$ cat src/rtl/writeback_arbiter.sv
// writeback_arbiter: round-robin merge of ALU and LSU write FIFOs onto one registered register_file write port.
// Optional WRITEBACK_ARBITER_PENDING_QUERY_EN adds a pending-write query on any queued or in-flight destination.
module writeback_arbiter #(
   parameter int XLEN           = 32,
   parameter int REG_ADDR_WIDTH = 5,
   parameter int FIFO_DEPTH     = 2
) (
   input  logic                      i_Clock,
   input  logic                      i_Reset_n,
   input  logic                      i_Alu_Valid,
   output logic                      o_Alu_Ready,
   input  logic [REG_ADDR_WIDTH-1:0] i_Alu_Rd,
   input  logic [XLEN-1:0]           i_Alu_Data,
   input  logic                      i_Lsu_Valid,
   output logic                      o_Lsu_Ready,
   input  logic [REG_ADDR_WIDTH-1:0] i_Lsu_Rd,
   input  logic [XLEN-1:0]           i_Lsu_Data,
`ifdef WRITEBACK_ARBITER_PENDING_QUERY_EN
   input  logic [REG_ADDR_WIDTH-1:0] i_Query_Rd,
   output logic                      o_Query_Pending,
`endif
   output logic                      o_Wr_En,
   output logic [REG_ADDR_WIDTH-1:0] o_Wr_Addr,
   output logic [XLEN-1:0]           o_Wr_Data,
   output logic                      o_Wr_From_Lsu
);
   localparam int PW = $clog2(FIFO_DEPTH);
   localparam int CW = PW + 1;
   logic [1:0]                valid, ready, push, pop, nempty;
   logic [REG_ADDR_WIDTH-1:0] rd_in [2];
   logic [XLEN-1:0]           data_in [2];
   logic [REG_ADDR_WIDTH-1:0] mem_rd [2][FIFO_DEPTH];
   logic [XLEN-1:0]           mem_data [2][FIFO_DEPTH];
   logic [PW-1:0]             rptr [2];
   logic [PW-1:0]             wptr [2];
   logic [CW-1:0]             cnt [2];
   logic                      rr, grant_lsu, grant_valid;
   assign valid      = {i_Lsu_Valid, i_Alu_Valid};
   assign rd_in[0]   = i_Alu_Rd;
   assign rd_in[1]   = i_Lsu_Rd;
   assign data_in[0] = i_Alu_Data;
   assign data_in[1] = i_Lsu_Data;
   // ready depends on occupancy only, so a full FIFO never accepts even while being popped
   always_comb begin
      ready  = '0;
      nempty = '0;
      push   = '0;
      for (int s = 0; s < 2; s++) begin
         ready[s]  = cnt[s] != CW'(FIFO_DEPTH);
         nempty[s] = cnt[s] != '0;
         push[s]   = valid[s] & ready[s] & (rd_in[s] != '0);
      end
   end
   assign grant_lsu   = nempty[1] & (~nempty[0] | rr);
   assign grant_valid = |nempty;
   assign pop         = {nempty[1] & grant_lsu, nempty[0] & ~grant_lsu};
   assign o_Alu_Ready = ready[0];
   assign o_Lsu_Ready = ready[1];
   always_ff @(posedge i_Clock)
      for (int s = 0; s < 2; s++)
         if (push[s]) begin
            mem_rd[s][wptr[s]]   <= rd_in[s];
            mem_data[s][wptr[s]] <= data_in[s];
         end
   always_ff @(posedge i_Clock or negedge i_Reset_n)
      if (!i_Reset_n) begin
         for (int s = 0; s < 2; s++) begin
            rptr[s] <= '0;
            wptr[s] <= '0;
            cnt[s]  <= '0;
         end
         rr            <= 1'b0;
         o_Wr_En       <= 1'b0;
         o_Wr_Addr     <= '0;
         o_Wr_Data     <= '0;
         o_Wr_From_Lsu <= 1'b0;
      end else begin
         for (int s = 0; s < 2; s++) begin
            if (push[s]) wptr[s] <= wptr[s] + PW'(1);
            if (pop[s]) rptr[s] <= rptr[s] + PW'(1);
            cnt[s] <= cnt[s] + CW'(push[s]) - CW'(pop[s]);
         end
         o_Wr_En <= grant_valid;
         if (grant_valid) begin
            rr            <= ~grant_lsu;
            o_Wr_Addr     <= grant_lsu ? mem_rd[1][rptr[1]] : mem_rd[0][rptr[0]];
            o_Wr_Data     <= grant_lsu ? mem_data[1][rptr[1]] : mem_data[0][rptr[0]];
            o_Wr_From_Lsu <= grant_lsu;
         end
      end
`ifdef WRITEBACK_ARBITER_PENDING_QUERY_EN
   logic [PW-1:0] off;
   // an entry is live when its distance from the read pointer is below the count
   always_comb begin
      off             = '0;
      o_Query_Pending = o_Wr_En && (o_Wr_Addr == i_Query_Rd);
      for (int s = 0; s < 2; s++)
         for (int i = 0; i < FIFO_DEPTH; i++) begin
            off = PW'(i) - rptr[s];
            if (({1'b0, off} < cnt[s]) && (mem_rd[s][i] == i_Query_Rd)) o_Query_Pending = 1'b1;
         end
      if (i_Query_Rd == '0) o_Query_Pending = 1'b0;
   end
`endif
endmodule

$ cat config.mk
export PLATFORM = asap7
export DESIGN_NAME = writeback_arbiter
export DESIGN_NICKNAME = d
export VERILOG_FILES = /design/src/rtl/writeback_arbiter.sv
export SDC_FILE = /design/constraint.sdc
export NUM_CORES = 1
export LEC_CHECK = 0
export ABC_CLOCK_PERIOD_IN_PS = 527
export BUFFER_PORTS_ARGS = -buffer_cell BUFx2_ASAP7_75t_R
export CAP_MARGIN = 20
export CELL_PAD_IN_SITES_DETAIL_PLACEMENT = 0
export CELL_PAD_IN_SITES_GLOBAL_PLACEMENT = 1
export CORE_MARGIN = 1
export CORE_UTILIZATION = 50
export CORNER = TC
export CTS_CLUSTER_SIZE = 10
export DETAILED_ROUTE_END_ITERATION = 10
export PLACE_DENSITY_LB_ADDON = 0.1
export RECOVER_POWER = 25
export SETUP_SLACK_MARGIN = 2.0
export SKIP_LAST_GASP = 1
export SLEW_MARGIN = 20
export SYNTH_ARGS = -nofsm -noshare
export SYNTH_HDL_FRONTEND = slang
export SYNTH_SLANG_ARGS = --single-unit
$ cat constraint.sdc
# times in ps, capacitances in fF
create_clock -name i_Clock -period 527 [get_ports i_Clock]
set_input_delay 158.1 -clock i_Clock [delete_from_list [all_inputs] [get_ports i_Clock]]
set_output_delay 158.1 -clock i_Clock [all_outputs]
set_load 1 [all_outputs]
Yosys cells after proc, flatten, opt, wreduce, memory -nomap -nowiden
Memories as Yosys holds them, arrays and structs flattened.
Cells that the tools add are included.
{ "totals": {"romBits": 0, "regBits": 48, "out_inout_bits": 41, "ramBits": 148, "inputBits": 78, "memories": 2, "latchBits": 0} }
{ "classes": {"bitwise": 14, "n_mul": 0, "n_reduce_logical": 7, "n_lt_le_gt_ge": 6, "shifts": 0, "eq_ne": 2, "n_mux": 28, "addsub": 8, "div": 0} }
{ "mem_list": {"columns": ["memory", "depth", "word_bits", "rd", "rd_ports_with_merged_regs", "wr", "line_no", "rtl"], "rows": [
  ["mem_data", 2, 64, 2, 0, 2, "33", "logic [XLEN-1:0] mem_data [2][FIFO_DEPTH];"],
  ["mem_rd", 2, 10, 2, 0, 2, "32", "logic [REG_ADDR_WIDTH-1:0] mem_rd [2][FIFO_DEPTH];"]
]} }
{ "op_table": {"columns": ["op", "count"], "rows": [
  ["$mux 32", 9],
  ["$mux 64", 2],
  ["$demux 32 s1", 2],
  ["$mux 5", 9],
  ["$mux 10", 2],
  ["$demux 5 s1", 2],
  ["$reduce_bool 5->1", 2],
  ["$ge 2x2->1 const B", 4],
  ["$not 1->2", 4],
  ["$and 1x1->1", 7],
  ["$add 1x1->1 const B", 4],
  ["$add 2x1->2", 2],
  ["$lt 2x1->1 const B", 2],
  ["$ne 2x2->1 const B", 2],
  ["$reduce_bool 2->1", 2],
  ["$sub 2x1->2", 2],
  ["$logic_and 1x1->1", 2],
  ["$mux 1", 2],
  ["$not 1->1", 2],
  ["$reduce_or 2->1", 1],
  ["$or 1x1->1", 1]
]} }

Longest topological paths before layout
Gate-level depths: netlist (run 1).
{ "depth": {"word_depth": 7, "depth_mapped": 8, "ltp_nobuf": 4} }

Least setup slack after synthesis (run 1)
No wires, ideal clock.
{ "synth_timing": {"path_type": "input -> register", "from": "in i_Lsu_Rd[4]", "to": "mem mem_data[0][100] (netlist name)", "cell_stages": 7, "arrival_time_ps": 345.3, "slack_ps": 161.6, "path_cell_list": "OR5x1 OA211x2 BUFx6f BUFx6f BUFx4f AOI21x1 AO21x1"} }
{ "synth_rtl": {"columns": ["item", "line_no", "rtl"], "rows": [
  ["start: declaration", "16", "input logic [REG_ADDR_WIDTH-1:0] i_Lsu_Rd,"],
  ["end: declaration", "33", null]
]} }

Worst setup path after layout (run 1)
{ "layout_timing": {"from": "reg rptr[0] (netlist name)", "to": "reg o_Wr_Data[10]"} }
{ "layout_between": {"elab_chain_cells": 5} }
{ "layout_lines": {"columns": ["item", "line_no", "rtl"], "rows": [
  ["start: declaration", "34", "logic [PW-1:0] rptr [2];"],
  ["start signal: indexed assignment", "80", "if (pop[s]) rptr[s] <= rptr[s] + PW'(1);"],
  ["$not 1->2 (not written as such)", "87", "o_Wr_Data <= grant_lsu ? mem_data[1][rptr[1]] : mem_data[0][rptr[0]];"],
  ["$mux 32 (not written as such) (3 in series)", "87", null],
  ["$mux 32", "87", null],
  ["end signal: assignment", "87", null],
  ["end: declaration", "24", "output logic [XLEN-1:0] o_Wr_Data,"]
]} }
Every way passes these cells. The select of a mux whose other input is x is not followed.
A chain may end at the register's enable or synchronous reset.

==> flow_metrics.py, run 1 <==
metrics = {
    "yosys": {
        "ys_warn_count": 1,
        "syn_area_per_cell_um2": 0.139,
        "ys_ff_latch": 196,
        "ys.flop_type": "DFFHQNx1",
        "async_reset_ff_share_pct": 24.5,
        "synth_seq_area_share_pct": 48.1,
        "synth_area_um2": 128,
        "synth_cell_types": 31,
        "syn_inst": 919,
    },
    "sta": {
        "fin_setup_tns_ps": 0,
        "fmax_mhz": 2540,
        "fin_crit_sh_pct": 74.6,
        "final.setup_skew_ps": 7.84,
        "setup_viol": 0,
        "hold_violations": 0,
        "max_slew_margin_pct": 12.8,
        "rsz0062_at_grt": "false",
        "worst_pin_slew_ps": 279,
        "period_minus_slack_ps": 393,
        "drv_slew": 0,
    },
    "floorplanning": {
        "io_pins": 119,
        "start_util_pct": 51.2,
        "die_h_um": 18.0,
        "row_count": 58,
        "core_area_um2": 249,
        "die_w_um": 18.0,
        "die-area_um2": 323,
    },
    "finish": {
        "final_cell_mix": "DFFHQNx1, BUFx2, INVx1",
        "nNetsFinal": 1122,
        "drive_gt1_share_pct": 27.7,
        "fin_cells": 1173,
        "syn_to_final_growth_pct": 12.3,
        "layout_commonest_cell": "DFFHQNx1",
        "fill_cells": 1437,
        "n_antenna_cell": 0,
    },
    "detailed_routing": {
        "wl_m3_mm": 1.32,
        "ant_nets": 0,
        "wl_m4_um": 197,
        "drcViolationCount": 0,
        "wl_m2_mm": 1.01,
        "drtPass1Iterations": 4,
        "routed_wl_mm": 2.60,
        "wl_per_cell_um": 2.21,
        "vias_per_cell": 7.17,
        "drt_iter0_markers": 234,
        "num_vias": 8409,
    },
    "power": {
        "power_leakage_uw": 0.105,
        "powerDensity_mw_per_mm2": 16700,
        "max-vdd-ir-drop_uv": 5660,
        "p_int_uw": 1530,
        "p_sw_uw": 856,
        "pwr-share-seq_pct": 40.5,
        "switching_share_pct": 35.9,
        "clockPowerShare_pct": 15.4,
        "p_comb_share_pct": 44.2,
    },
    "clock_tree": {
        "cts_tree": "built",
        "cts.sink_count": 196,
        "cts_max_level": 4,
        "clk_pin_slew_ps": 18,
        "clock_latency_ps": 88,
        "cts_hold_buf": 0,
        "ctsRootBufferMaster": "BUFx4",
        "cts_resized": 0,
        "clockBufferDepth": 2,
        "postCtsSetupRepairBufs": 0,
        "numCtsBuffers": 17,
    },
    "min_path": {
        "min_path_type": "in -> async",
    },
    "place": {
        "hpwl_mm": 1.71,
        "io_buffers": 118,
        "place_congestion": 0.533,
        "dp_cells": 1135,
    },
    "run_status": {
        "status": "completed",
    },
    "setup_path": {
        "critPathMaxStageDelay_ps": 133,
        "slowest_stage": "BUFx2",
        "start_kind": "register",
        "path_cells": "BUFx2 -> OA21x2 -> AO221x1",
        "critPathTopFamily": "buffers and inverters",
        "cp-end-kind": "register",
        "path_buf_inv": 1,
        "cp.required_ps": 592,
        "crit_type": "reg -> reg",
        "worstPathArrival_ps": 458,
        "critPathMaxFanout": 59,
    },
    "grt": {
        "grt_max_degree": 76,
        "grt_pass1_wl_mm": 3.98,
        "gr-usage-all-layers_pct": 9.74,
        "overflow": 0,
        "grt_pass1_vias": 7785,
    },
    "job": {
        "drv_cap": 0,
    },
}
[per-stage QoR]
step                cell area (µm²)  hold WS, ps  power (µW)  worst slack [ps]  util [%]
floorplan                       130         63.3        1890               162         -
global placement                135         64.7        2020              89.7      54.2
detailed placement              135         64.7        2030              90.2      54.2
CTS                             142         65.0        2390               136      57.1
global route                    143         57.9        2480               118      57.4
finish                          143         63.0        2390               134      57.4
[layer usage]
metal | vias up | global-route usage [%] | part of all wire [%]
M1 | 3323 | - | -
M2 | 4668 | 22.2 | 39
M3 | 353 | 20.3 | 51
M4 | 65 | 2.98 | 7.6
M5 | 0 | 1.96 | 2.3
M6 | 0 | 0 | 0
M7 | - | 0 | 0
[worst reg2reg max path: cells and delay by family, from the launching register on]
kind	cells	stage delay, ps
buffers and inverters	1	133
AOI/OAI and AO/OA	2	121
DFF	1	119
[Yosys cell counts (5+ instances only)]
cell type    number  area, µm²
AOI21x1          75       8.75
AO221x1          36       5.25
OA21x2           36       3.67
BUFx6f            5      0.729
AO21x2           34       3.47
INVx1           121       5.29
BUFx12f           6       1.57
BUFx3            11      0.962
AO21x1          119       10.4
NAND2x1          81       7.09
DFFHQNx1        148       43.2
DFFASRHQNx1      48       18.2
AND3x1           75       6.56
OA211x2          42       4.90
BUFx2            51       3.72
[power by group through the flow]
stage	clock network, µW	registers, µW	logic (µW)
2_1_floorplan	0	962	929
3_3_place_gp	0	985	1040
3_5_place_dp	0	986	1040
4_1_cts	369	969	1050
5_1_grt	382	979	1120
6_report	367	967	1050
[registers in the layout (all words and copies together), names as in the netlist]
register / count
o_Wr_Addr: 5
rptr: 2
mem_data: 128
mem_rd: 20
o_Wr_Data: 32
o_Wr_En: 1
o_Wr_From_Lsu: 1
rr: 1
wptr: 2
cnt: 4
[final cells by class]
class / instances / area [µm²] / area share, %
Clock buffer: 20 / 4.08 / 2.85
Clock inverter: 12 / 3.02 / 2.11
Inverter: 121 / 5.29 / 3.69
Multi-Input combinational cell: 525 / 53.5 / 37.4
Sequential cell: 196 / 61.4 / 42.8
Tap cell: 116 / 3.38 / 2.36
Tie cell: 48 / 2.10 / 1.47
Timing Repair Buffer: 135 / 10.5 / 7.36
[cells by family (layout without fill, tap and decap cells)]
logic type                Yosys count  in the layout  share of synthesized area [%]
and+or+nand+nor                   176            176                           12.4
AOI/OAI and AO/OA                 345            345                           29.0
other                               1             48                         0.0343
xor gates and xnor gates            4              4                          0.514
DFF                               196            196                           48.1
buffers and inverters             197            288                           9.89
[path summary, 6_finish.rpt]
path,startpoint,endpoint,slack (ps),cells after the start
worst max-delay path,rptr[0],o_Wr_Data[10],134,3
max in group asynchronous,i_Reset_n,o_Wr_Addr[3],298,3
worst max register to register,rptr[0],o_Wr_Data[10],134,3
min in group i_Clock,mem_data[0][86],mem_data[0][86],65,2
worst min register to register,mem_data[0][86],mem_data[0][86],65,2
worst min-delay path,i_Reset_n,o_Wr_Data[23],63,1
No activity file was read; power rests on OpenSTA's default activity.
==> run 2: changes to the inputs <==
Settings changed: ABC_CLOCK_PERIOD_IN_PS 527 to 400, CORE_UTILIZATION 50 to 47.
Clock period 527 ps to 400 ps, I/O delays scaled along.
==> flow_metrics.py, run 2 (same netlist as run 1, synthesis figures left out) <==
metrics = {
    "detailed_routing": {
        "routed_wl_mm": 2.63,
        "num_vias": 8484,
        "vias_per_cell": 7.20,
        "drtPass1Iterations": 4,
        "wl_per_cell_um": 2.23,
        "drt_iter0_markers": 188,
        "ant_nets": 0,
        "drcViolationCount": 0,
    },
    "power": {
        "switching_share_pct": 35.4,
        "p_comb_share_pct": 44.7,
        "p_sw_uw": 1110,
        "clockPowerShare_pct": 15.1,
        "powerDensity_mw_per_mm2": 22000,
        "p_int_uw": 2030,
        "max-vdd-ir-drop_uv": 7850,
        "pwr-share-seq_pct": 40.2,
        "power_leakage_uw": 0.105,
    },
    "floorplanning": {
        "io_pins": 119,
        "row_count": 60,
        "die_w_um": 18.5,
        "start_util_pct": 48.0,
        "die-area_um2": 341,
        "core_area_um2": 266,
        "die_h_um": 18.5,
    },
    "clock_tree": {
        "postCtsSetupRepairBufs": 0,
        "cts_tree": "built",
        "numCtsBuffers": 17,
        "cts_hold_buf": 0,
        "clockBufferDepth": 2,
        "clk_pin_slew_ps": 19,
        "cts_resized": 0,
        "ctsRootBufferMaster": "BUFx4",
        "clock_latency_ps": 86,
        "cts.sink_count": 196,
        "cts_max_level": 4,
    },
    "sta": {
        "whs_ps": 30.3,
        "fin_crit_sh_pct": 87.7,
        "period_minus_slack_ps": 351,
        "drv_slew": 0,
        "hold_violations": 0,
        "rsz0062_at_grt": "false",
        "setup_viol": 0,
        "fmax_mhz": 2850,
        "fin_setup_tns_ps": 0,
        "max_slew_margin_pct": 30.2,
        "worst_pin_slew_ps": 223,
        "final.setup_skew_ps": 5.65,
    },
    "grt": {
        "grt_max_degree": 76,
        "grt_pass1_vias": 7637,
        "grt_pass1_wl_mm": 4.07,
        "gr-usage-all-layers_pct": 9.39,
        "overflow": 0,
    },
    "place": {
        "dp_cells": 1147,
        "io_buffers": 118,
        "place_congestion": 0.532,
        "place_area_um2": 137,
        "hpwl_mm": 1.78,
    },
    "setup_path": {
        "path_cells": "INVx1 -> NAND2x1 -> BUFx2",
        "reg2reg_slack_ps": 60,
        "r2r_start": "cnt[0]",
        "worstPathArrival_ps": 231,
        "worstRegToRegCells": 5,
        "crit_type": "reg -> out",
        "critPathMaxFanout": 5,
        "reg2reg_to": "mem_rd[0][12]",
        "critPathMaxStageDelay_ps": 76,
        "cp.required_ps": 280,
        "cp-end-kind": "primary output",
        "start_kind": "register",
        "slowest_stage": "DFFASRHQNx1",
    },
    "finish": {
        "n_antenna_cell": 0,
        "largest_reg_flops": 128,
        "layout_commonest_cell": "DFFHQNx1",
        "design_area_um2": 143,
        "fill_cells": 1537,
        "fin_cells": 1179,
        "final_cell_mix": "DFFHQNx1, BUFx2, INVx1",
        "syn_to_final_growth_pct": 11.8,
        "nNetsFinal": 1125,
        "drive_gt1_share_pct": 27.9,
    },
    "run_status": {
        "status": "completed",
    },
    "job": {
        "drv_cap": 0,
    },
    "min_path": {
        "min_path_type": "in -> async",
    },
}
## run 2: per-layer routing
metal,GRT usage (%),wire length (µm),up-vias
M1,-,-,3327
M2,22.0,1060,4705
M3,18.7,1290,383
M4,2.57,202,69
M5,2.80,79,0
M6,0,0,0
M7,0,0,-
## run 2: through the flow
step | worst slack, ps | utilization (%) | power [µW]
finish | 49.4 | 53.7 | 3140
global route | 38.8 | 53.7 | 3260
CTS | 45.3 | 53.7 | 3160
detailed placement | 37.7 | 51.4 | 2690
global placement | 40.1 | 51.4 | 2690
floorplan | 72.7 | - | 2490
## run 2: layout make-up
class | instances | area (µm²) | share of cell area [%]
Inverter | 121 | 5.29 | 3.71
Clock buffer | 21 | 4.43 | 3.11
Clock inverter | 10 | 1.68 | 1.18
Tie cell | 48 | 2.10 | 1.47
Multi-Input combinational cell | 525 | 53.6 | 37.6
Tap cell | 120 | 3.50 | 2.45
Timing Repair Buffer | 138 | 10.7 | 7.53
Sequential cell | 196 | 61.4 | 43.0
## run 2: how the worst max path moves through the flow
stage	startpoint	to	slack, ps	cells after the start
floorplan	i_Lsu_Rd[4]	mem_data[0][100]	73	7
global placement	i_Alu_Rd[4]	mem_data[0][5]	40	6
detailed placement	i_Alu_Rd[4]	mem_data[0][2]	38	6
CTS	cnt[3]	o_Alu_Ready	45	3
global route	cnt[3]	o_Alu_Ready	39	3
finish	cnt[3]	o_Alu_Ready	49	3
## run 2: critical path, delay by kind of cell (launching register included)
| family | cells | cell delay (ps) |
|---|---|---|
| buffers and inverters | 2 | 48 |
| flip-flops | 1 | 76 |
| AND/OR/NAND/NOR | 1 | 22 |
## run 2: power groups by stage
stage | sequential (µW) | combinational, µW | clock, µW
floorplan | 1270 | 1220 | 0
global placement | 1280 | 1400 | 0
detailed placement | 1290 | 1410 | 0
CTS | 1260 | 1410 | 481
global route | 1280 | 1490 | 496
finish | 1260 | 1400 | 475
==> run 3: changes to the inputs <==
Settings changed: CORE_ASPECT_RATIO set to 1.1.
==> flow_metrics.py, run 3 (same netlist as run 1, synthesis figures left out) <==
metrics = {
    "detailed_routing": {
        "ant_nets": 0,
        "drcViolationCount": 0,
        "drt_iter0_markers": 225,
        "drtPass1Iterations": 6,
        "wl_per_cell_um": 2.21,
        "num_vias": 8473,
        "vias_per_cell": 7.15,
        "routed_wl_mm": 2.62,
    },
    "floorplanning": {
        "die-area_um2": 341,
        "row_count": 63,
        "io_pins": 119,
        "die_h_um": 19.3,
        "die_w_um": 17.7,
        "core_area_um2": 266,
        "start_util_pct": 47.9,
    },
    "finish": {
        "design_area_um2": 145,
        "syn_to_final_growth_pct": 13.3,
        "drive_gt1_share_pct": 27.9,
        "largest_reg_flops": 128,
        "layout_commonest_cell": "DFFHQNx1",
        "fill_cells": 1527,
        "nNetsFinal": 1124,
        "utilization_pct": 54.3,
        "n_antenna_cell": 0,
        "final_cell_mix": "DFFHQNx1, BUFx2, INVx1",
    },
    "job": {
        "drv_cap": 0,
    },
    "setup_path": {
        "worstPathArrival_ps": 227,
        "reg2reg_slack_ps": 74,
        "r2r_start": "cnt[2]",
        "cp-endpoint": "o_Alu_Ready",
        "start_kind": "register",
        "startpoint": "cnt[3]",
        "cp-end-kind": "primary output",
        "reg2reg_to": "mem_data[0][19]",
        "worstRegToRegCells": 5,
        "cp.required_ps": 280,
        "critPathMaxFanout": 5,
        "crit_type": "reg -> out",
    },
    "run_status": {
        "status": "completed",
    },
    "clock_tree": {
        "cts.sink_count": 196,
        "clk_pin_slew_ps": 22,
        "clockBufferDepth": 2,
        "cts_resized": 0,
        "cts_max_level": 4,
        "clock_latency_ps": 87,
        "ctsRootBufferMaster": "BUFx4",
        "numCtsBuffers": 17,
        "postCtsSetupRepairBufs": 0,
        "cts_tree": "built",
        "cts_hold_buf": 0,
    },
    "sta": {
        "drv_slew": 0,
        "hold_violations": 0,
        "fin_setup_tns_ps": 0,
        "fin_crit_sh_pct": 86.7,
        "rsz0062_at_grt": "false",
        "max_slew_margin_pct": 25.1,
        "whs_ps": 53.9,
        "worst_pin_slew_ps": 240,
        "setup_viol": 0,
        "period_minus_slack_ps": 347,
        "final.setup_skew_ps": 7.21,
        "fmax_mhz": 2880,
    },
    "grt": {
        "grt_pass1_vias": 7814,
        "grt_max_degree": 76,
        "grt_pass1_wl_mm": 4.10,
        "overflow": 0,
        "gr-usage-all-layers_pct": 9.42,
    },
    "power": {
        "p_int_uw": 2140,
        "pwr-share-seq_pct": 38.8,
        "powerDensity_mw_per_mm2": 22500,
        "max-vdd-ir-drop_uv": 7300,
        "p_total_uw": 3250,
        "p_sw_uw": 1110,
        "p_comb_share_pct": 42.8,
        "clockPowerShare_pct": 18.3,
        "power_leakage_uw": 0.107,
        "switching_share_pct": 34.1,
    },
    "place": {
        "hpwl_mm": 1.75,
        "io_buffers": 118,
        "place_congestion": 0.542,
        "place_area_um2": 137,
    },
    "min_path": {
        "min_path_type": "in -> reg",
    },
}
==> run 3: worst min-delay path by stage <==
stage          slack (ps)             from                to  depth (start not counted)
2_1_floorplan          63  mem_data[0][75]   mem_data[0][75]                          2
3_3_place_gp           65  mem_data[0][77]   mem_data[0][77]                          2
3_5_place_dp           65  mem_data[0][78]   mem_data[0][78]                          2
4_1_cts                52    i_Lsu_Data[6]  mem_data[0][102]                          2
5_1_grt                48    i_Lsu_Data[6]  mem_data[0][102]                          2
6_report               54    i_Alu_Data[1]   mem_data[0][33]                          2
==> run 3: final cells by class <==
class / instances / area (µm²) / area share (%)
Clock buffer: 27 / 6.65 / 4.60
Clock inverter: 5 / 1.41 / 0.978
Inverter: 121 / 5.29 / 3.66
Multi-Input combinational cell: 525 / 53.6 / 37.1
Sequential cell: 196 / 61.4 / 42.4
Tap cell: 126 / 3.67 / 2.54
Tie cell: 48 / 2.10 / 1.45
Timing Repair Buffer: 137 / 10.5 / 7.26
==> run 3: layer usage <==
| metal | wire (µm) | GRT usage, % |
|---|---|---|
| M6 | 0 | 0 |
| M4 | 214 | 2.79 |
| M2 | 998 | 21.0 |
| M3 | 1330 | 19.8 |
| M5 | 75 | 2.31 |
| M7 | 0 | 0 |
==> run 3: per-stage QoR <==
step | setup WS, ps | instances
2_1_floorplan | 72.7 | 966
5_1_grt | 39.7 | 1185
3_3_place_gp | 32.9 | 1153
4_1_cts | 50.7 | 1185
3_5_place_dp | 31.3 | 1153
6_report | 53.3 | 1185
==> run 3: worst max-delay path, cell delays in order (launching register included) <==
cell and delay (ps):
DFFASRHQNx1 74, INVx1 20, NAND2x1 22, BUFx2 27
==> run 3: power by group through the flow <==
stage / Clock (µW) / Sequential [µW] / Combinational [µW]
after floorplan: 0 / 1270 / 1220
after global placement: 0 / 1280 / 1400
after detailed placement: 0 / 1290 / 1410
after CTS: 600 / 1260 / 1410
after global routing: 616 / 1280 / 1480
final: 596 / 1260 / 1390
